This run uses the IHP SG13G2 PDK with a modified .lib file. The gates' delay, capacitance and power values were changed, so the results differ from those of the original IHP SG13G2. The other PDK files (.lef, .gds, wire RC) are unchanged.

## config.mk

```make
export PLATFORM = ihp-sg13g2
export DESIGN_NAME = rs_mul_div
export DESIGN_NICKNAME = d
export VERILOG_FILES = /design/src/rtl/rs_mul_div.sv
export SDC_FILE = /design/constraint.sdc
export NUM_CORES = 1
export LEC_CHECK = 0
export BUFFER_PORTS_ARGS = -buffer_cell sg13g2_buf_2
export CAP_MARGIN = 25
export CORE_UTILIZATION = 45
export CTS_CLUSTER_SIZE = 5
export DETAILED_ROUTE_END_ITERATION = 12
export LIB_FILES = /design/modified/sg13g2_stdcell_typ_1p20V_25C.lib
export PLACE_DENSITY_LB_ADDON = 0.08
export SLEW_MARGIN = 20
export SYNTH_ARGS = -nofsm -noshare
export SYNTH_HDL_FRONTEND = slang
export SYNTH_SLANG_ARGS = --single-unit
```

## constraint.sdc

```tcl
create_clock -name i_clk -period 1.4 [get_ports i_clk]
set_input_delay 0.28 -clock i_clk [delete_from_list [all_inputs] [get_ports i_clk]]
set_output_delay 0.28 -clock i_clk [all_outputs]
set_load 0.005 [all_outputs]
```

## src/rtl/rs_mul_div.sv

```systemverilog
// Two-entry (DEPTH) reservation station in front of the mul/div FU: tag wakeup from the CDB, oldest-ready dispatch.
// Optional RS_DIV_ZERO_TRAP_EN: a DIV with zero divisor is retired with a div0_trap pulse instead of dispatching.
module rs_mul_div #(
   parameter int DATA_W = 9,
   parameter int TAG_W  = 3,
   parameter int OP_W   = 3,
   parameter int DEPTH  = 2
) (
   input  logic              i_clk,
   input  logic              i_reset,
   input  logic              i_issue_valid,
   output logic              o_issue_ready,
   input  logic [OP_W-1:0]   i_issue_op,
   input  logic [2:0]        i_issue_dest,
   input  logic [TAG_W-1:0]  i_issue_label,
   input  logic [DATA_W-1:0] i_issue_vj,
   input  logic [DATA_W-1:0] i_issue_vk,
   input  logic [TAG_W-1:0]  i_issue_qj,
   input  logic [TAG_W-1:0]  i_issue_qk,
   input  logic              i_issue_j_rdy,
   input  logic              i_issue_k_rdy,
   input  logic              i_cdb_valid,
   input  logic [TAG_W-1:0]  i_cdb_label,
   input  logic [DATA_W-1:0] i_cdb_value,
   output logic              o_fu_run,
   output logic [DATA_W-1:0] o_fu_regx,
   output logic [DATA_W-1:0] o_fu_regy,
   output logic [OP_W-1:0]   o_fu_opcode,
   output logic [2:0]        o_fu_addr,
   output logic [TAG_W-1:0]  o_fu_label,
   input  logic              i_fu_done,
   output logic              o_illegal_op,
`ifdef RS_DIV_ZERO_TRAP_EN
   output logic              o_div0_trap,
   output logic [TAG_W-1:0]  o_div0_label,
`endif
   output logic [2:0]        o_occupancy
);
   localparam int IDX_W = (DEPTH > 1) ? $clog2(DEPTH) : 1;
   localparam logic [OP_W-1:0] OP_MUL = OP_W'(3'b010);
   localparam logic [OP_W-1:0] OP_DIV = OP_W'(3'b011);

   typedef enum logic [1:0] {S_FREE, S_WAIT, S_READY, S_EXEC} state_t;

   state_t              r_state [DEPTH];
   logic [OP_W-1:0]     r_op    [DEPTH];
   logic [2:0]          r_dest  [DEPTH];
   logic [TAG_W-1:0]    r_label [DEPTH];
   logic [TAG_W-1:0]    r_qj    [DEPTH];
   logic [TAG_W-1:0]    r_qk    [DEPTH];
   logic [DATA_W-1:0]   r_vj    [DEPTH];
   logic [DATA_W-1:0]   r_vk    [DEPTH];
   logic [DEPTH-1:0]    r_jrdy, r_krdy;
   // r_older[i][j] set means entry i was issued before entry j
   logic [DEPTH-1:0]    r_older [DEPTH];

   logic                r_fu_run, r_illegal;
   logic [DATA_W-1:0]   r_fu_regx, r_fu_regy;
   logic [OP_W-1:0]     r_fu_opcode;
   logic [2:0]          r_fu_addr;
   logic [TAG_W-1:0]    r_fu_label;
`ifdef RS_DIV_ZERO_TRAP_EN
   logic                r_div0_trap;
   logic [TAG_W-1:0]    r_div0_label;
`endif

   logic [DEPTH-1:0]    w_jhit, w_khit, w_rdy, w_oldest;
   logic                w_has_free, w_busy, w_sel_vld, w_legal, w_accept;
   logic                w_dispatch, w_div0, w_iss_jrdy, w_iss_krdy;
   logic [IDX_W-1:0]    w_free_idx, w_sel_idx;
   logic [2:0]          w_occ;

   always_comb begin
      w_has_free = 1'b0;
      w_free_idx = '0;
      w_busy     = 1'b0;
      w_occ      = '0;
      w_sel_vld  = 1'b0;
      w_sel_idx  = '0;
      for (int i = 0; i < DEPTH; i++) begin
         w_rdy[i]  = (r_state[i] == S_READY);
         w_jhit[i] = i_cdb_valid && !r_jrdy[i] && (r_qj[i] == i_cdb_label);
         w_khit[i] = i_cdb_valid && !r_krdy[i] && (r_qk[i] == i_cdb_label);
      end
      for (int i = 0; i < DEPTH; i++) begin
         w_oldest[i] = w_rdy[i];
         for (int j = 0; j < DEPTH; j++)
            if (w_rdy[j] && r_older[j][i]) w_oldest[i] = 1'b0;
         if (r_state[i] == S_EXEC) w_busy = 1'b1;
         if (r_state[i] != S_FREE) w_occ = w_occ + 3'd1;
      end
      for (int i = DEPTH-1; i >= 0; i--) begin
         if (r_state[i] == S_FREE) begin
            w_has_free = 1'b1;
            w_free_idx = IDX_W'(i);
         end
         if (w_oldest[i]) begin
            w_sel_vld = 1'b1;
            w_sel_idx = IDX_W'(i);
         end
      end
   end

   assign w_legal    = (i_issue_op == OP_MUL) || (i_issue_op == OP_DIV);
   assign w_accept   = i_issue_valid && w_has_free && w_legal;
   // an operand broadcast in the issue cycle is captured directly
   assign w_iss_jrdy = i_issue_j_rdy || (i_cdb_valid && (i_issue_qj == i_cdb_label));
   assign w_iss_krdy = i_issue_k_rdy || (i_cdb_valid && (i_issue_qk == i_cdb_label));
   assign w_dispatch = w_sel_vld && !w_busy && !r_fu_run;
`ifdef RS_DIV_ZERO_TRAP_EN
   assign w_div0 = w_dispatch && (r_op[w_sel_idx] == OP_DIV) && (r_vk[w_sel_idx] == '0);
`else
   assign w_div0 = 1'b0;
`endif

   always_ff @(posedge i_clk) begin
      if (i_reset) begin
         for (int i = 0; i < DEPTH; i++) begin
            r_state[i] <= S_FREE;
            r_op[i]    <= '0;
            r_dest[i]  <= '0;
            r_label[i] <= '0;
            r_qj[i]    <= '0;
            r_qk[i]    <= '0;
            r_vj[i]    <= '0;
            r_vk[i]    <= '0;
            r_older[i] <= '0;
         end
         r_jrdy      <= '0;
         r_krdy      <= '0;
         r_fu_run    <= 1'b0;
         r_fu_regx   <= '0;
         r_fu_regy   <= '0;
         r_fu_opcode <= '0;
         r_fu_addr   <= '0;
         r_fu_label  <= '0;
         r_illegal   <= 1'b0;
`ifdef RS_DIV_ZERO_TRAP_EN
         r_div0_trap  <= 1'b0;
         r_div0_label <= '0;
`endif
      end else begin
         r_illegal <= i_issue_valid && w_has_free && !w_legal;
`ifdef RS_DIV_ZERO_TRAP_EN
         r_div0_trap <= w_div0;
`endif
         for (int i = 0; i < DEPTH; i++) begin
            if (r_state[i] == S_WAIT) begin
               if (w_jhit[i]) begin
                  r_vj[i]   <= i_cdb_value;
                  r_jrdy[i] <= 1'b1;
               end
               if (w_khit[i]) begin
                  r_vk[i]   <= i_cdb_value;
                  r_krdy[i] <= 1'b1;
               end
               if ((r_jrdy[i] || w_jhit[i]) && (r_krdy[i] || w_khit[i])) r_state[i] <= S_READY;
            end
         end
         if (w_dispatch) begin
            if (w_div0) begin
               r_state[w_sel_idx] <= S_FREE;
`ifdef RS_DIV_ZERO_TRAP_EN
               r_div0_label <= r_label[w_sel_idx];
`endif
            end else begin
               r_state[w_sel_idx] <= S_EXEC;
               r_fu_run    <= 1'b1;
               r_fu_regx   <= r_vj[w_sel_idx];
               r_fu_regy   <= r_vk[w_sel_idx];
               r_fu_opcode <= r_op[w_sel_idx];
               r_fu_addr   <= r_dest[w_sel_idx];
               r_fu_label  <= r_label[w_sel_idx];
            end
         end
         if (i_fu_done && r_fu_run) begin
            r_fu_run <= 1'b0;
            for (int i = 0; i < DEPTH; i++)
               if (r_state[i] == S_EXEC) r_state[i] <= S_FREE;
         end
         if (w_accept) begin
            r_state[w_free_idx] <= (w_iss_jrdy && w_iss_krdy) ? S_READY : S_WAIT;
            r_op[w_free_idx]    <= i_issue_op;
            r_dest[w_free_idx]  <= i_issue_dest;
            r_label[w_free_idx] <= i_issue_label;
            r_qj[w_free_idx]    <= i_issue_qj;
            r_qk[w_free_idx]    <= i_issue_qk;
            r_vj[w_free_idx]    <= i_issue_j_rdy ? i_issue_vj : i_cdb_value;
            r_vk[w_free_idx]    <= i_issue_k_rdy ? i_issue_vk : i_cdb_value;
            r_jrdy[w_free_idx]  <= w_iss_jrdy;
            r_krdy[w_free_idx]  <= w_iss_krdy;
            for (int j = 0; j < DEPTH; j++)
               r_older[j][w_free_idx] <= (r_state[j] != S_FREE);
            r_older[w_free_idx] <= '0;
         end
      end
   end

   assign o_issue_ready = w_has_free;
   assign o_occupancy   = w_occ;
   assign o_fu_run      = r_fu_run;
   assign o_fu_regx     = r_fu_regx;
   assign o_fu_regy     = r_fu_regy;
   assign o_fu_opcode   = r_fu_opcode;
   assign o_fu_addr     = r_fu_addr;
   assign o_fu_label    = r_fu_label;
   assign o_illegal_op  = r_illegal;
`ifdef RS_DIV_ZERO_TRAP_EN
   assign o_div0_trap   = r_div0_trap;
   assign o_div0_label  = r_div0_label;
`endif
endmodule

```

## ihp-sg13g2_excerpts/config.mk

```make
# Excerpt of ihp-sg13g2/config.mk
# A value set with ?= is a default, which the design's own settings replace.
export DONT_USE_CELLS += \
sg13g2_lgcp_1 \
sg13g2_sighold \
sg13g2_slgcp_1 \
sg13g2_dfrbp_2
export IO_PLACER_V ?= Metal2
export IO_PLACER_H ?= Metal3
export CORE_MARGIN ?= 17.5
export PLACE_DENSITY ?= 0.65
export MIN_ROUTING_LAYER    ?= Metal2
export MAX_ROUTING_LAYER    ?= Metal5
```

## ihp-sg13g2_excerpts/tech.lef

```lef
# Excerpt of ihp-sg13g2/lef/sg13g2_tech.lef
LAYER Metal1
  TYPE ROUTING ;
  DIRECTION HORIZONTAL ;
  PITCH 0.42 ;
  WIDTH 0.16 ;
END Metal1
LAYER Metal2
  TYPE ROUTING ;
  DIRECTION VERTICAL ;
  PITCH 0.48 ;
  WIDTH 0.20 ;
END Metal2
LAYER Metal3
  TYPE ROUTING ;
  DIRECTION HORIZONTAL ;
  PITCH 0.42 ;
  WIDTH 0.20 ;
END Metal3
LAYER Metal4
  TYPE ROUTING ;
  DIRECTION VERTICAL ;
  PITCH 0.48 ;
  WIDTH 0.20 ;
END Metal4
LAYER Metal5
  TYPE ROUTING ;
  DIRECTION HORIZONTAL ;
  PITCH 0.42 ;
  WIDTH 0.20 ;
END Metal5
# Excerpt of ihp-sg13g2/lef/sg13g2_stdcell.lef
SITE CoreSite
  CLASS CORE ;
  SIZE 0.48 BY 3.78 ;
END CoreSite
```

## ihp-sg13g2_excerpts/setRC.tcl

```tcl
# Excerpt of ihp-sg13g2/setRC.tcl
# Resistance in kohm and capacitance in pF, per um of wire. Final timing uses extracted values instead.
set_layer_rc -layer Metal2 -resistance 2.53519E-03 -capacitance 1.69121E-04
set_layer_rc -layer Metal3 -resistance 1.54329E-03 -capacitance 1.82832E-04
set_layer_rc -layer Metal4 -resistance 6.31424E-04 -capacitance 1.66454E-04
set_layer_rc -layer Metal5 -resistance 6.84051E-04 -capacitance 8.57431E-05
set_wire_rc -signal -resistance 2.07259E-03 -capacitance 1.73072E-04
set_wire_rc -clock -resistance 2.48603E-03 -capacitance 1.44812E-04
```

## ihp-sg13g2_excerpts/modified/cells.lib

```liberty
/* modified .lib: these are not the original PDK's values */
/* An excerpt, not the whole library; the values are the modified ones that the flow read. It holds,
   for a selection of cell families, the type with the most total area after synthesis of run 1.
   Some cells of the worst setup path after synthesis of run 1 are included. Delay tables are given
   for some arcs of that path, cut to the rows and columns near its slews and loads. Where several
   tables fit an arc's edges, the slowest sets its delay; tables that set no delay on this path are
   left out. Further tables are examples, with their first few index points only. Other cells,
   attributes and tables are omitted. */
/* /design/modified/sg13g2_stdcell_typ_1p20V_25C.lib (modified) */
library (sg13g2_stdcell_typ_1p20V_25C) {
  delay_model : table_lookup;
  capacitive_load_unit (1,pf);
  leakage_power_unit : "1pW";
  time_unit : "1ns";
  voltage_unit : "1V";
  nom_voltage : 1.2;
  power_lut_template (POWER_7x7ds1) {
    variable_1 : input_transition_time;
    variable_2 : total_output_net_capacitance;
  }
  lu_table_template (TIMING_DELAY_7x7ds1) {
    variable_1 : input_net_transition;
    variable_2 : total_output_net_capacitance;
  }
  power_lut_template (passive_POWER_7x1ds1) {
    variable_1 : input_transition_time;
  }
  cell (sg13g2_a21oi_1) {
    area : 9.072;
    cell_leakage_power : 112.187;
    pin (Y) {
      direction : "output";
      function : "!((A1*A2)+B1)";
      timing () {
        related_pin : "A2";
        timing_sense : negative_unate;
        timing_type : combinational;
        cell_fall (TIMING_DELAY_7x7ds1) {
          index_1 ("0.0186, 0.0966");
          index_2 ("0.001, 0.0234, 0.039");
          values ( \
            "0.0271104, 0.0857107, 0.125397", \
            "0.0449656, 0.108861, 0.148877" \
          );
        }
      }
      internal_power () {
        related_pin : "B1";
        rise_power (POWER_7x7ds1) {
          index_1 ("0.0186, 0.0966, 0.174");
          index_2 ("0.001, 0.0234, 0.039");
          values ( \
            "0.00218273, 0.00261823, 0.00257806", \
            "0.00212488, 0.00237601, 0.00242276", \
            "0.00227476, 0.0023015, 0.00235942" \
          );
        }
      }
    }
    pin (A1) {
      direction : "input";
      capacitance : 0.0036167;
    }
    pin (A2) {
      direction : "input";
      capacitance : 0.00365939;
    }
    pin (B1) {
      direction : "input";
      capacitance : 0.00345395;
    }
  }
  cell (sg13g2_and2_1) {
    area : 9.072;
    cell_leakage_power : 121.097;
    pin (X) {
      direction : "output";
      function : "(A*B)";
      timing () {
        related_pin : "A";
        timing_sense : positive_unate;
        timing_type : combinational;
        cell_rise (TIMING_DELAY_7x7ds1) {
          index_1 ("0.0186, 0.0966, 0.174");
          index_2 ("0.001, 0.0234, 0.039");
          values ( \
            "0.0696124, 0.141836, 0.187724", \
            "0.103412, 0.176657, 0.222466", \
            "0.125592, 0.199705, 0.24575" \
          );
        }
      }
    }
    pin (A) {
      direction : "input";
      capacitance : 0.00358501;
    }
    pin (B) {
      direction : "input";
      capacitance : 0.00357593;
    }
  }
  cell (sg13g2_buf_8) {
    area : 23.5872;
    cell_leakage_power : 734.251;
    pin (X) {
      direction : "output";
      function : "A";
      timing () {
        related_pin : "A";
        timing_sense : positive_unate;
        timing_type : combinational;
        cell_rise (TIMING_DELAY_7x7ds1) {
          index_1 ("0.0186, 0.0966");
          index_2 ("0.001, 0.1872, 0.312");
          values ( \
            "0.0469311, 0.108117, 0.144966", \
            "0.0786899, 0.140864, 0.177587" \
          );
        }
      }
    }
    pin (A) {
      direction : "input";
      capacitance : 0.0102789;
    }
  }
  cell (sg13g2_dfrbpq_1) {
    area : 48.9888;
    cell_leakage_power : 433.939;
    pin (Q) {
      direction : "output";
      function : "IQ";
      timing () {
        related_pin : "CLK";
        timing_sense : non_unate;
        timing_type : rising_edge;
        cell_rise (TIMING_DELAY_7x7ds1) {
          index_1 ("0.0186, 0.0966");
          index_2 ("0.001, 0.0234, 0.039");
          values ( \
            "0.0953503, 0.135149, 0.161572", \
            "0.118269, 0.158418, 0.184912" \
          );
        }
      }
    }
    pin (CLK) {
      direction : "input";
      capacitance : 0.00288047;
      internal_power () {
        rise_power (passive_POWER_7x1ds1) {
          index_1 ("0.0186, 0.0966, 0.174");
          values ( \
            "0.00684902, 0.00660951, 0.00662588" \
          );
        }
      }
    }
    pin (D) {
      direction : "input";
      capacitance : 0.0014764;
    }
    pin (RESET_B) {
      direction : "input";
      capacitance : 0.00529013;
    }
    ff (IQ,IQN) {
      clear : "RESET_B'";
      clocked_on : "CLK";
      next_state : "D";
    }
  }
  cell (sg13g2_inv_1) {
    area : 5.4432;
    cell_leakage_power : 107.735;
    pin (Y) {
      direction : "output";
      function : "!(A)";
      timing () {
        related_pin : "A";
        timing_sense : negative_unate;
        timing_type : combinational;
        cell_rise (TIMING_DELAY_7x7ds1) {
          index_1 ("0.0186, 0.0966, 0.174");
          index_2 ("0.001, 0.0234");
          values ( \
            "0.0135727, 0.056032", \
            "0.02629, 0.0840701", \
            "0.0326431, 0.10628" \
          );
        }
      }
    }
    pin (A) {
      direction : "input";
      capacitance : 0.0041578;
    }
  }
  cell (sg13g2_mux2_1) {
    area : 18.144;
    cell_leakage_power : 394.142;
    pin (X) {
      direction : "output";
      function : "(!S*A0)+(S*A1)";
      timing () {
        related_pin : "S";
        timing_sense : negative_unate;
        timing_type : combinational;
        when : "(A0 * !A1)";
        cell_rise (TIMING_DELAY_7x7ds1) {
          index_1 ("0.0186, 0.0966");
          index_2 ("0.001, 0.0234, 0.039");
          values ( \
            "0.101695, 0.162628, 0.201069", \
            "0.130999, 0.192024, 0.230477" \
          );
        }
      }
    }
    pin (A0) {
      direction : "input";
      capacitance : 0.00378155;
    }
    pin (A1) {
      direction : "input";
      capacitance : 0.00392307;
    }
    pin (S) {
      direction : "input";
      capacitance : 0.00686842;
    }
  }
  cell (sg13g2_nand2_1) {
    area : 7.2576;
    cell_leakage_power : 76.3709;
    pin (Y) {
      direction : "output";
      function : "!(A*B)";
    }
    pin (A) {
      direction : "input";
      capacitance : 0.00415574;
    }
    pin (B) {
      direction : "input";
      capacitance : 0.00428849;
    }
  }
  cell (sg13g2_nand4_1) {
    area : 10.8864;
    pin (Y) {
      direction : "output";
      function : "!(A*B*C*D)";
      timing () {
        related_pin : "D";
        timing_sense : negative_unate;
        timing_type : combinational;
        cell_fall (TIMING_DELAY_7x7ds1) {
          index_1 ("0.0186, 0.0966, 0.174");
          index_2 ("0.001, 0.0234, 0.039");
          values ( \
            "0.0555807, 0.174796, 0.256904", \
            "0.072892, 0.19429, 0.27664", \
            "0.084755, 0.210002, 0.292712" \
          );
        }
      }
    }
    pin (A) {
      direction : "input";
      capacitance : 0.00413428;
    }
    pin (B) {
      direction : "input";
      capacitance : 0.00433489;
    }
    pin (C) {
      direction : "input";
      capacitance : 0.00436186;
    }
    pin (D) {
      direction : "input";
      capacitance : 0.00431905;
    }
  }
  cell (sg13g2_nor2_1) {
    area : 7.2576;
    cell_leakage_power : 91.2159;
    pin (Y) {
      direction : "output";
      function : "!(A+B)";
      timing () {
        related_pin : "A";
        timing_sense : negative_unate;
        timing_type : combinational;
        cell_rise (TIMING_DELAY_7x7ds1) {
          index_1 ("0.0186, 0.0966, 0.174");
          index_2 ("0.001, 0.0234, 0.039");
          values ( \
            "0.0352362, 0.14525, 0.220665", \
            "0.0551129, 0.171394, 0.247062", \
            "0.0659131, 0.194205, 0.270838" \
          );
        }
      }
    }
    pin (A) {
      direction : "input";
      capacitance : 0.00380085;
    }
    pin (B) {
      direction : "input";
      capacitance : 0.00364882;
    }
  }
  cell (sg13g2_o21ai_1) {
    area : 9.072;
    cell_leakage_power : 131.706;
    pin (Y) {
      direction : "output";
      function : "!((A1+A2)*B1)";
      timing () {
        related_pin : "A1";
        timing_sense : negative_unate;
        timing_type : combinational;
        cell_rise (TIMING_DELAY_7x7ds1) {
          index_1 ("0.0186, 0.0966, 0.174");
          index_2 ("0.001, 0.0234, 0.039");
          values ( \
            "0.0701836, 0.234808, 0.347533", \
            "0.100116, 0.268834, 0.381856", \
            "0.119578, 0.297953, 0.411389" \
          );
        }
      }
      internal_power () {
        related_pin : "B1";
        rise_power (POWER_7x7ds1) {
          index_1 ("0.0186, 0.0966, 0.174");
          index_2 ("0.001, 0.0234");
          values ( \
            "0.00105295, 0.00137225", \
            "0.00095759, 0.0012255", \
            "0.00104978, 0.00113556" \
          );
        }
      }
    }
    pin (A1) {
      direction : "input";
      capacitance : 0.00438302;
    }
    pin (A2) {
      direction : "input";
      capacitance : 0.00434278;
    }
    pin (B1) {
      direction : "input";
      capacitance : 0.00417252;
    }
  }
  cell (sg13g2_or3_1) {
    area : 12.7008;
    cell_leakage_power : 158.5;
    pin (X) {
      direction : "output";
      function : "(A+B+C)";
      timing () {
        related_pin : "B";
        timing_sense : positive_unate;
        timing_type : combinational;
        cell_fall (TIMING_DELAY_7x7ds1) {
          index_1 ("0.0186, 0.0966");
          index_2 ("0.001, 0.0234");
          values ( \
            "0.0871128, 0.138104", \
            "0.106265, 0.157438" \
          );
        }
      }
    }
    pin (A) {
      direction : "input";
      capacitance : 0.00321685;
    }
    pin (B) {
      direction : "input";
      capacitance : 0.00313426;
    }
    pin (C) {
      direction : "input";
      capacitance : 0.00297982;
    }
  }
  cell (sg13g2_tiehi) {
    area : 7.2576;
    cell_leakage_power : 63.292;
    pin (L_HI) {
      direction : "output";
      function : "1";
    }
  }
  cell (sg13g2_xnor2_1) {
    area : 14.5152;
    cell_leakage_power : 218.139;
    pin (Y) {
      direction : "output";
      function : "!(A^B)";
      timing () {
        related_pin : "A";
        timing_sense : positive_unate;
        timing_type : combinational;
        when : "B";
        cell_rise (TIMING_DELAY_7x7ds1) {
          index_1 ("0.0186, 0.0966");
          index_2 ("0.001, 0.0234, 0.039");
          values ( \
            "0.0612568, 0.118359, 0.154696", \
            "0.0872844, 0.145213, 0.18173" \
          );
        }
      }
    }
    pin (A) {
      direction : "input";
      capacitance : 0.00798294;
    }
    pin (B) {
      direction : "input";
      capacitance : 0.0072254;
    }
  }
}
```

(results with the modified .lib)
Word level (Yosys, flattened, before mapping). Memory sizes are Yosys's and may differ from the RTL's. A register that Yosys moved wholly into a read port is not among the register bits. Index checks and enable logic that the tools add are counted.

Bitwise gates (word level): 12. Order comparisons: 2. Muxes and demuxes: 102. Reduce and logical (&&, ||, !) cells: 48. Shift operators: 0. Divide/modulo/power cells: 0. Multiply operators: 0. Equality and inequality tests: 14. Add/sub/neg operators: 1.

Operators by type and width (count): 1-bit 2-to-1 mux (79); 9-bit 2-to-1 mux (6); 1-bit logical AND (24); 3-bit == test (6); 3-bit 2-to-1 mux (6); 2-bit 2-to-1 mux (8); 3-bit OR reduction (5); 1-bit bitwise OR (12); 2-bit == test, second input constant (4); 1-bit zero test (7); 1-bit logical OR (7); 3-bit by 2-bit == test with 1-bit output, second input constant (2); 2-bit bitwise mux (2); 2-bit by 1-bit == test with 1-bit output, second input constant (2); 2-bit zero test (2); 2-bit nonzero test (2); 3-bit by 1-bit adder with 3-bit output, second input constant (1); 1-bit by 2-bit < comparator with 1-bit output, second input constant (1); 2-bit OR reduction (1); 1-bit demux with 1-bit select (1); 1-bit >= comparator, second input constant (1).

Logic and storage cells: 192. Memories: 9. Input bits: 52. Bits in read-only memories: 0. Latch bits: 0. Register bits: 6. Bits in writable memories: 74.

Memories: r_vj (depth 2, width 9, read ports 1, clocked after Yosys merged registers in 1, write ports 3, RTL line 51) `logic [DATA_W-1:0] r_vj [DEPTH];`; r_vk (depth 2, width 9, read ports 1, clocked after Yosys merged registers in 1, write ports 3, RTL line 52) `logic [DATA_W-1:0] r_vk [DEPTH];`; r_dest (depth 2, width 3, read ports 1, clocked after Yosys merged registers in 1, write ports 2, RTL line 47) `logic [2:0] r_dest [DEPTH];`; r_label (depth 2, width 3, read ports 1, clocked after Yosys merged registers in 1, write ports 2, RTL line 48) `logic [TAG_W-1:0] r_label [DEPTH];`; r_op (depth 2, width 3, read ports 1, clocked after Yosys merged registers in 1, write ports 2, RTL line 46) `logic [OP_W-1:0] r_op [DEPTH];`; r_qj (depth 2, width 3, read ports 2, clocked after Yosys merged registers in 0, write ports 2, RTL line 49) `logic [TAG_W-1:0] r_qj [DEPTH];`; 3 more memories.

Logic depth before layout (Yosys ltp). Gate-level depths: netlist of run 1. An unclocked memory read counts as a cell.

Depth after elaboration: 12. Depth in mapped cells: 9. Depth with buffers taken out: 5.

Worst setup path before layout of run 1. OpenSTA, ideal clock, no wires.

Path type: input port to flip-flop. Start: input port i_cdb_label[0]. End: memory r_vk[0][8]. Required time: 1.326 ns. Slack: 0.474 ns. Data arrival time: 0.851 ns. Stages on the path: 7. Cell sequence: buf_8 > xnor2_1 > nand4_1 > or3_1 > buf_8 > mux2_1 > a21oi_1.

RTL lines: start, declared (RTL line 23) `input logic [TAG_W-1:0] i_cdb_label,`; end, declared (RTL line 52).

The excerpt's cells in the synthesized netlist of run 1.
Instances and area: dfrbpq_1 (count 107, total area 5241.8 um^2); a21oi_1 (count 96, total area 870.9 um^2); o21ai_1 (count 96, total area 870.9 um^2); nand2_1 (count 75, total area 544.3 um^2); mux2_1 (count 27, total area 489.9 um^2); buf_8 (count 16, total area 377.4 um^2); inv_1 (count 62, total area 337.5 um^2); xnor2_1 (count 18, total area 261.3 um^2); nor2_1 (count 33, total area 239.5 um^2); nand4_1 (count 9, total area 98.0 um^2); or3_1 (count 4, total area 50.8 um^2); and2_1 (count 4, total area 36.3 um^2); tiehi (count 1, total area 7.3 um^2); other types (21) (count 141, total area 1462.3 um^2); total (count 689, total area 10888.1 um^2).

Worst setup path after synthesis of run 1, arc by arc. OpenSTA, ideal clock, no wires.

Path type: input port to flip-flop. Arrival at the input port: 0.2800 ns.

Arcs: buf_8 (pins A to X, edge in and out rise to rise, slew at the input 0.0000 ns, fanout 6, load capacitance 0.0459 pF, arc delay 0.0540 ns); xnor2_1 (pins A to Y, edge in and out rise to rise, slew at the input 0.0296 ns, fanout 1, load capacitance 0.0045 pF, arc delay 0.0739 ns); nand4_1 (pins D to Y, edge in and out rise to fall, slew at the input 0.0585 ns, fanout 2, load capacitance 0.0066 pF, arc delay 0.0947 ns); or3_1 (pins B to X, edge in and out fall to fall, slew at the input 0.0802 ns, fanout 1, load capacitance 0.0101 pF, arc delay 0.1230 ns); buf_8 (pins A to X, edge in and out fall to fall, slew at the input 0.0378 ns, fanout 10, load capacitance 0.0654 pF, arc delay 0.0798 ns); mux2_1 (pins S to X, edge in and out fall to rise, slew at the input 0.0338 ns, fanout 1, load capacitance 0.0037 pF, arc delay 0.1148 ns); a21oi_1 (pins A2 to Y, edge in and out rise to fall, slew at the input 0.0306 ns, fanout 1, load capacitance 0.0015 pF, arc delay 0.0312 ns).

Data arrival time: 0.8513 ns. Required time: 1.3257 ns. Slack: 0.4744 ns.

(results with the modified .lib)
==> results.txt, run 1 <==
Row count - 40
Ys Warns - 1
Hold_buf cts - 0
Die ar. - 36310 um2
Max-fanout violation count - 1
Inserted Clock Buffers - 17
Initial antenna violation count - 0
Hold Crit Class - input pin to flip-flop
Total number of vias - 5135
Worst clock skew - 3.758 ps
Vias in the first global route - 5489
Reg-to-reg endpoint - o_fu_regx[4]
Post CTS Setup Buffer Count - 0
Part of the Yosys area used for sequential elements - 48.14%
Final min period - 1139 ps
Synthesized instance count - 689
Die Height - 190.6 um
Nets - 965
Metal3 GRT Util - 12.99%
TritonRoute pass-1 iters - 4
Outcome - finished, violations left
Clock transition at path regs - 20 ps
CTS Sinks - 107
Crit path required time - 1120 ps
Max Fclk - 0.8777 GHz
Slew Viols, Final - 0
R2R Setup Slk - 290 ps
CORE AREA - 23440 um2
GR Overflow Total - 0
Critical path class - flip-flop to primary output
Synth Area per Inst - 15.80 um2
CTS resizes - 0
Fin crit share - 81.38%
Wire per inst - 24.67 um
Slew Limit Headroom - 88.62%
IO Pins - 85
FF-to-FF Start - r_state[0][0]
Worst-Skew Late Latency - 270 ps
IO Port Bufs - 83
# diodes - 0
CTS tree - done
Initial Util - 46.45%
Synthesis-stage register bit count - 107
Worst vdd ir - 6.900 mV
Last weighted congestion value of the routability-driven placer - 0.4778
Grt Metal4 use - 0.09830%
Failing checks - max-fanout violations
Longest Clk Path Bufs - 2
R2R depth - 6
Yosys top cell area share - 48.14%
Global-route wire length before repair - 35.96 mm
Final hold violation count - 0
Most used DFF post-synth - dfrbpq_1
Worst Max-Slew Pin Slew - 285.4 ps
Root buf cell - buf_8
Area leader, netlist - dfrbpq_1
Power Density - 495.5 nW/um2
Top cells by area, synth - dfrbpq_1 (48%), a21oi_1 (8.0%), o21ai_1 (8.0%)
# Taps - 0
GR peak layer - Metal2
Critical Path End - o_issue_ready
Commonest cells post-synth - dfrbpq_1 (107), a21oi_1 (96), o21ai_1 (96), nand2_1 (75), inv_1 (62)
Final WL - 22.60 mm
Fin util - 55.49%
H-tree lvl count - 4
Crit. End Element - primary output
Vias/cell - 5.606
GR Util Metal2 - 22.41%
Synth unique cells - 34
TNS Setup - 0 ps
Share of post-route cells with drive strength above 1 - 13.65%
RSZ-0062 raised after global routing - false
Most common cell in the netlist - dfrbpq_1
Die Wd - 190.6 um
GRT Util Overall - 8.615%
CP max FO - 6
Syn Std Cell Area - 10890 um2
CP arrival - 860 ps
DRT iter0 DRCs - 217
Largest net degree at the start of global routing - 17
Setup violators final - 0
Area growth syn-to-layout - 19.46%
Maxcap violations - 0
DRC errors left - 0
Post-DP HPWL - 17.70 mm
Antenna-violating nets left - 0
Leak - 773.4 nW
Startpoint Class - flip-flop
Worst setup path startpoint - r_state[0][1]
cell type report:
cell class                      instances  area [um2]
Timing Repair Buffer                  160        1364
Sequential cell                       107        5242
Multi-Input combinational cell        457        4485
Clock buffer                           22       794.7
Inverter                               62       337.5
Tie cell                              108       783.8
Fill cell                            1319       10430
sequential cells by signal (all words and copies together), names as in the netlist, 2 cells and up:
register / cells
o_fu_addr: 3
r_label: 6
o_fu_opcode: 3
o_fu_regy: 9
r_jrdy: 2
r_qk: 6
r_vk: 18
r_op: 6
o_fu_regx: 9
o_fu_label: 3
r_dest: 6
r_older: 4
r_krdy: 2
r_qj: 6
r_state: 4
r_vj: 18
worst max-delay path: stages, from the launching register on:
cell and delay [ps]:
dfrbpq_1 140, buf_1 140, nor2_2 80, nor2_1 110, inv_1 50, buf_2 60
cell usage in the layout (no fill, tap or decap), types with 2 or more instances in the layout:
cell / synthesis / routed
dfrbpq_1: 107 / 107
tiehi: 1 / 107
buf_2: 14 / 100
o21ai_1: 96 / 96
a21oi_1: 96 / 96
nand2_1: 75 / 75
inv_1: 62 / 62
buf_1: 20 / 62
nor2_1: 33 / 33
mux2_1: 27 / 27
nand2b_1: 24 / 24
nor3_1: 24 / 24
xnor2_1: 18 / 18
buf_16: 0 / 16
a21o_1: 12 / 12
nor4_1: 10 / 10
nand4_1: 9 / 9
nand3b_1: 4 / 4
or3_1: 4 / 4
and2_1: 4 / 4
a221oi_1: 4 / 4
a22oi_1: 3 / 3
nor2_2: 2 / 2
and4_1: 2 / 2
nand3_1: 2 / 2
and3_1: 2 / 2
buf_8: 16 / 2
buf_4: 11 / 2
metrics by stage:
step | cells | hold WS (ps) | worst slack, ps | area (um2) | total power, mW
2_1_floorplan | 795 | 166.9 | 474.4 | 11660 | 3.347
5_1_grt | 916 | 114.3 | 179.2 | 13010 | 6.712
3_3_place_gp | 894 | 173.3 | 180.1 | 12210 | 3.602
6_report | 916 | 133.7 | 260.6 | 13010 | 6.446
4_1_cts | 916 | 121.5 | 247.2 | 13010 | 6.481
3_5_place_dp | 894 | 174.7 | 168.3 | 12210 | 3.617
kinds of logic after synthesis:
logic type	Yosys count	synth area share [%]
and+or+nand+nor	199	15.80
muxes	27	4.499
xor gates and xnor gates	19	2.533
other	2	0.1333
AOI/OAI and AO/OA	212	18.36
DFF	107	48.14
buffers and inverters	123	10.53
worst min-delay path by stage:
stage                           startpoint             to  slack, ps  cells past startpoint
after global routing      i_issue_label[1]  r_label[1][1]        110                      3
after detailed placement        r_op[1][1]     r_op[1][1]        170                      2
after global placement          r_op[1][1]     r_op[1][1]        170                      2
after CTS                 i_issue_label[1]  r_label[0][1]        120                      3
final                      i_issue_dest[1]   r_dest[0][1]        130                      3
after floorplan                 r_op[1][1]     r_op[1][1]        170                      2
where the power goes:
part / switching, mW / internal (mW) / total, mW
Combinational: 0.531 / 0.280 / 0.811
Sequential: 0.0718 / 2.72 / 2.79
Clock: 0.976 / 1.87 / 2.84
routing by layer:
layer	routed length, um	vias to the layer above
Metal2	12620	2328
Metal3	9601	66
Metal4	372	0
Metal1	-	2741
Metal5	0	-
Note: power is estimated with default switching activity, not from simulation.
==> run 2: changes to the inputs <==
==> constraint.sdc (replaced) <==
create_clock -name i_clk -period 1 [get_ports i_clk]
set_input_delay 0.2 -clock i_clk [delete_from_list [all_inputs] [get_ports i_clk]]
set_output_delay 0.2 -clock i_clk [all_outputs]
set_load 0.005 [all_outputs]
(results with the modified .lib)
==> run 2 against run 1 <==
Net effect:
- the flow still finishes with violations (max-fanout violations)
- core utilization rose by 2.4 points
- sequential power grew 40%
- final area is 4.3% higher
- via count is 3.4% higher
- clock power up 39%
- die area unchanged
- clock skew rose by 1.5 ps
- highest routed layer unchanged
==> results.txt, run 2 (synthesized netlist as in run 1, its figures left out) <==
Initial antenna violation count - 0
Maxcap violations - 0
TNS Setup - 0 ps
DRT iter0 DRCs - 303
GRT Util Overall - 8.626%
CP max FO - 6
Vias/cell - 5.631
Vias in the first global route - 5513
Smallest setup slack after layout - 52.40 ps
IO Pins - 85
Largest net degree at the start of global routing - 17
Dpl ws - -44.77 ps
Slew Limit Headroom - 92.18%
Final WL - 22.77 mm
Final Power - 9.109 mW
GR Overflow Total - 0
Max Fclk - 1.055 GHz
Area occupied by multi-input gates - 4498 um2
Startpoint Class - flip-flop
CP arrival - 750 ps
Setup violators final - 0
Worst hold slack - 56.49 ps
IO Port Bufs - 83
Global-route wire length before repair - 35.94 mm
Inserted Clock Buffers - 17
Antenna-violating nets left - 0
Last weighted congestion value of the routability-driven placer - 0.4738
Fin crit share - 94.76%
Placement Cell Area - 12670 um2
Nets - 992
Die ar. - 36310 um2
Post-DP HPWL - 17.83 mm
Max-fanout violation count - 1
Crit path required time - 800 ps
Regs by FF count - r_vj: 18 flops, r_vk: 18 flops
CORE AREA - 23440 um2
Die Wd - 190.6 um
Final min period - 947.6 ps
Leak - 739.4 nW
Die Height - 190.6 um
Root buf cell - buf_8
Worst vdd ir - 17.66 mV
Area growth syn-to-layout - 24.55%
Outcome - finished, violations left
Hold Crit Class - input pin to flip-flop
CTS Sinks - 107
Row count - 40
Power Density - 671.7 nW/um2
Register area - 5244 um2
Failing checks - max-fanout violations
Fin cells - 943
Layout fillers - 1318
Worst clock skew - 5.223 ps
Most frequent cells in the layout - buf_2 (107), tiehi (107), dfrbpq_1 (106)
Longest Clk Path Bufs - 2
GR Util Metal2 - 22.14%
RSZ-0062 raised after global routing - true
Worst-Skew Late Latency - 270 ps
Initial Util - 46.45%
Metal3 GRT Util - 13.15%
Critical path class - flip-flop to primary output
Wire per inst - 24.15 um
Inst Count DP - 918
Post-Layout Inst Area - 13560 um2
Slew Viols, Final - 0
# Taps - 0
TritonRoute pass-1 iters - 4
DRC errors left - 0
Total number of vias - 5310
Crit. End Element - primary output
H-tree lvl count - 4
Final hold violation count - 0
Share of post-route cells with drive strength above 1 - 17.39%
# diodes - 0
Fin util - 57.85%
CTS tree - done
GR peak layer - Metal2
Clock transition at path regs - 30 ps
Grt Metal4 use - 0.2089%
Worst Max-Slew Pin Slew - 196.1 ps
## run 2: changes by cell type in the layout (fill, tap and decap cells not counted), moves of 2 or more
| cell | change |
|---|---|
| buf_1 | -8 |
| buf_2 | +7 |
| buf_4 | +14 |
| buf_8 | +14 |
| nor2_1 | -2 |
| nor2_2 | +2 |
## run 2: critical path: stages (launching register included)
cell	delay, ps
dfrbpq_1	130
buf_8	80
nor2_2	90
xor2_1	110
buf_2	70
## run 2: timing repair
action / CTS / global route
setup buffers: 1 / 2
hold buffers: 0 / 0
pin swaps: 1 / 5
setup endpoints to repair: 3 / 27
gates resized for setup: 7 / 10
cloned: 0 / 0
## run 2: final cells by class
| cell class | count | area share (%) |
|---|---|---|
| Clock buffer | 22 | 5.860 |
| Tie cell | 108 | 5.780 |
| Timing Repair Buffer | 187 | 14.04 |
| Multi-Input combinational cell | 457 | 33.17 |
| Inverter | 62 | 2.489 |
| Sequential cell | 107 | 38.67 |
## run 2: where the power goes
part	total (mW)	switching [mW]	internal, mW
clock network	3.96	1.34	2.61
registers	3.91	0.104	3.81
logic	1.24	0.761	0.478
total	9.11	2.21	6.90
## run 2: layer usage
| layer | share of wire, % | vias to the layer above | routed length (um) |
|---|---|---|---|
| Metal1 | - | 2802 | - |
| Metal2 | 54 | 2411 | 12350 |
| Metal5 | 0 | - | 0 |
| Metal4 | 3.2 | 0 | 737 |
| Metal3 | 43 | 97 | 9687 |
## run 2: path summary, 6_finish.rpt
check	cells past startpoint	start	to	slack, ps
setup / recovery	4	r_state[0][0]	o_occupancy[0]	50
hold / removal	3	i_issue_dest[0]	r_dest[1][0]	60
setup reg to reg	6	r_state[0][0]	o_fu_regy[6]	70
hold reg to reg	2	r_op[1][1]	r_op[1][1]	180
==> run 3: changes to the inputs <==
--- a/config.mk
+++ b/config.mk
@@ -5,6 +5,7 @@
 export SDC_FILE = /design/constraint.sdc
 export NUM_CORES = 1
 export LEC_CHECK = 0
+export ABC_AREA = 1
 export BUFFER_PORTS_ARGS = -buffer_cell sg13g2_buf_2
 export CAP_MARGIN = 25
 export CORE_UTILIZATION = 45
(results with the modified .lib)
==> run 3 against run 2 <==
Net effect:
- the flow still finishes with violations (max-fanout violations)
- highest routed layer unchanged
- total power grew 15%
- via count increased by 3.2%
- first-iteration DRC count down 9.6%
- clock-buffer cell count unchanged
- final area increased by 2.4%
- synthesized cell count rose by 11%
- combinational power up 77%
- area after synthesis down 0.70%
==> results.txt, run 3 <==
P_sw - 2.876 mW
Smallest setup slack after layout - 69.98 ps
Worst-Skew Late Latency - 270 ps
Commonest non-fill, non-tap cell in the layout - nand2_1
Root buf cell - buf_8
Most used DFF post-synth - dfrbpq_1
Crit path required time - 1200 ps
Wire per inst - 22.46 um
Largest net degree at the start of global routing - 17
Setup violators final - 0
Area occupied by multi-input gates - 4387 um2
Hold path cells - 3
Crit. End Element - flip-flop
H-tree lvl count - 4
Max Fclk - 1.075 GHz
Worst vdd ir - 21.72 mV
Hold_sp - i_issue_qj[1]
Layout fillers - 1328
Comb pwr share - 21.0%
Leak - 709.6 nW
# Taps - 0
Placement Cell Area - 12990 um2
Area growth syn-to-layout - 28.50%
Most frequent cells in the layout - nand2_1 (147), inv_1 (114), dfrbpq_1 (107), tiehi (107), buf_2 (105)
Maxcap violations - 0
Outcome - finished, violations left
Synthesized instance count - 764
Die Wd - 190.0 um
# diodes - 0
Internal cell power - 7.601 mW
Metal4 routed WL - 545 um
Worst clock skew - 5.722 ps
Share of post-route cells with drive strength above 1 - 18.29%
RSZ-0062 raised after global routing - false
Longest Clk Path Bufs - 2
Ys Warns - 1
Antenna-violating nets left - 0
Initial antenna violation count - 0
Nets - 1077
Post-Layout Inst Area - 13890 um2
Max-fanout violation count - 1
Hold EP - r_qj[1][1]
Clock Power Share - 37.9%
Part of the Yosys area used for sequential elements - 48.49%
FF-to-FF Start - r_state[0][1]
Inserted Clock Buffers - 17
CTS tree - done
Clock transition at path regs - 30 ps
GR Overflow Total - 0
Fin crit share - 93.00%
Most common cell in the netlist - nand2_1
Total number of vias - 5480
Hold_buf cts - 0
Die Height - 190.0 um
Synth Area per Inst - 14.15 um2
Final WL - 23.09 mm
Dpl ws - -48.62 ps
Slew Limit Headroom - 91.61%
Metal2 wire length - 11.72 mm
Switching Fraction - 27.45%
R2R depth - 12
Synthesis-stage register bit count - 107
Reg-to-reg endpoint - r_vk[1][1]
Regs by FF count - r_vj: 18 flops, r_vk: 18 flops
IO Pins - 85
TritonRoute pass-1 iters - 4
Synth unique cells - 28
Post-DP HPWL - 18.58 mm
Failing checks - max-fanout violations
Global-route wire length before repair - 36.43 mm
R2R Setup Slk - 70 ps
CP max FO - 8
Top cells by area, synth - dfrbpq_1 (48%), nand2_1 (9.9%), nand3_1 (6.5%)
CTS Sinks - 107
Worst Max-Slew Pin Slew - 210.4 ps
Hold Crit Class - input pin to flip-flop
Worst hold slack - 89.23 ps
Final min period - 930.0 ps
Register area - 5242 um2
CP arrival - 1130 ps
Last weighted congestion value of the routability-driven placer - 0.5305
Power Density - 754.2 nW/um2
IO Port Bufs - 83
Die ar. - 36100 um2
Metal3 WL post-DR - 10.83 mm
Sequential power share - 41.1%
Vias/cell - 5.331
Area leader, netlist - dfrbpq_1
GRT Util Overall - 8.775%
Yosys top cell area share - 48.49%
Critical path class - flip-flop to flip-flop
Vias in the first global route - 5703
Final hold violation count - 0
Startpoint Class - flip-flop
Slew Viols, Final - 0
DRC errors left - 0
TNS Setup - 0 ps
Syn Std Cell Area - 10810 um2
Row count - 40
DRT iter0 DRCs - 274
Initial Util - 46.27%
Fin util - 59.45%
CORE AREA - 23370 um2
Commonest cells post-synth - nand2_1 (148), inv_1 (115), dfrbpq_1 (107), nand3_1 (78), o21ai_1 (59)
[run 3: changes by cell type after synthesis, sizes merged, moves of 20 or more]
cell   previous run  this run
mux2             27         0
a21oi            97        54
inv              62       125
nor3             25         2
o21ai            96        59
buf              61        41
nand2            75       155
nand3             2        78
a22oi             3        28
[run 3: final cells by class]
type,count,area share [%]
sequential,107,37.73
multi-input combinational,488,31.58
timing repair buffer,178,14.24
clock buffer,22,5.720
tie,108,5.642
inverter,125,5.093
[run 3: metal layers]
metal	GRT usage, %	share of wire [%]	up-vias
Metal5	0	0	-
Metal4	0.08649	2.4	0
Metal1	-	-	2951
Metal2	21.01	51	2426
Metal3	14.66	47	103
[run 3: kinds of logic (layout without fill, tap and decap cells)]
| family | Yosys count | in the layout | share of synthesized area [%] |
|---|---|---|---|
| buffers and inverters | 167 | 325 | 10.98 |
| DFF | 107 | 107 | 48.49 |
| AOI/OAI and AO/OA | 168 | 168 | 15.56 |
| and+or+nand+nor | 310 | 310 | 23.50 |
| other | 2 | 108 | 0.1343 |
| xor gates and xnor gates | 10 | 10 | 1.343 |
[run 3: worst max path at each step]
| stage | start | endpoint | slack, ps | cells after the start |
|---|---|---|---|---|
| after floorplan | i_cdb_label[1] | r_vj[1][8] | 20 | 11 |
| after global placement | i_cdb_label[0] | r_vk[1][2] | -10 | 12 |
| after detailed placement | i_issue_op[1] | r_vk[1][2] | -50 | 10 |
| after CTS | r_state[0][0] | o_occupancy[0] | 20 | 7 |
| after global routing | r_state[0][1] | o_fu_regx[2] | 7 | 9 |
| final | r_state[0][1] | r_vk[1][1] | 70 | 12 |
[run 3: power by group through the flow]
stage / clock network, mW / logic, mW / registers (mW)
6_report: 3.97 / 2.20 / 4.31
2_1_floorplan: 0 / 1.21 / 4.28
3_5_place_dp: 0 / 2.13 / 4.34
3_3_place_gp: 0 / 2.11 / 4.32
4_1_cts: 4.04 / 2.15 / 4.31
5_1_grt: 4.18 / 2.45 / 4.35
[run 3: critical path, cell delays in order (launching register included)]
cell,delay [ps]
dfrbpq_1,150
inv_1,50
nand2_2,40
inv_2,30
nor2_2,70
buf_2,90
nand3_1,70
buf_4,80
buf_4,70
buf_4,80
nand3_1,30
a21oi_1,40
a21o_1,60
[run 3: repair_timing]
item | in CTS | in global routing
hold endpoints to repair | 0 | 0
endpoints found under the setup margin | 6 | 85
pin swaps | 0 | 4
resized for setup | 1 | 12
setup buffers | 1 | 3
[run 3: per-stage QoR]
stage          cells  power, mW
2_1_floorplan    870      5.490
3_3_place_gp    1002      6.434
3_5_place_dp    1002      6.472
4_1_cts         1025      10.50
5_1_grt         1028      10.98
6_report        1028      10.48
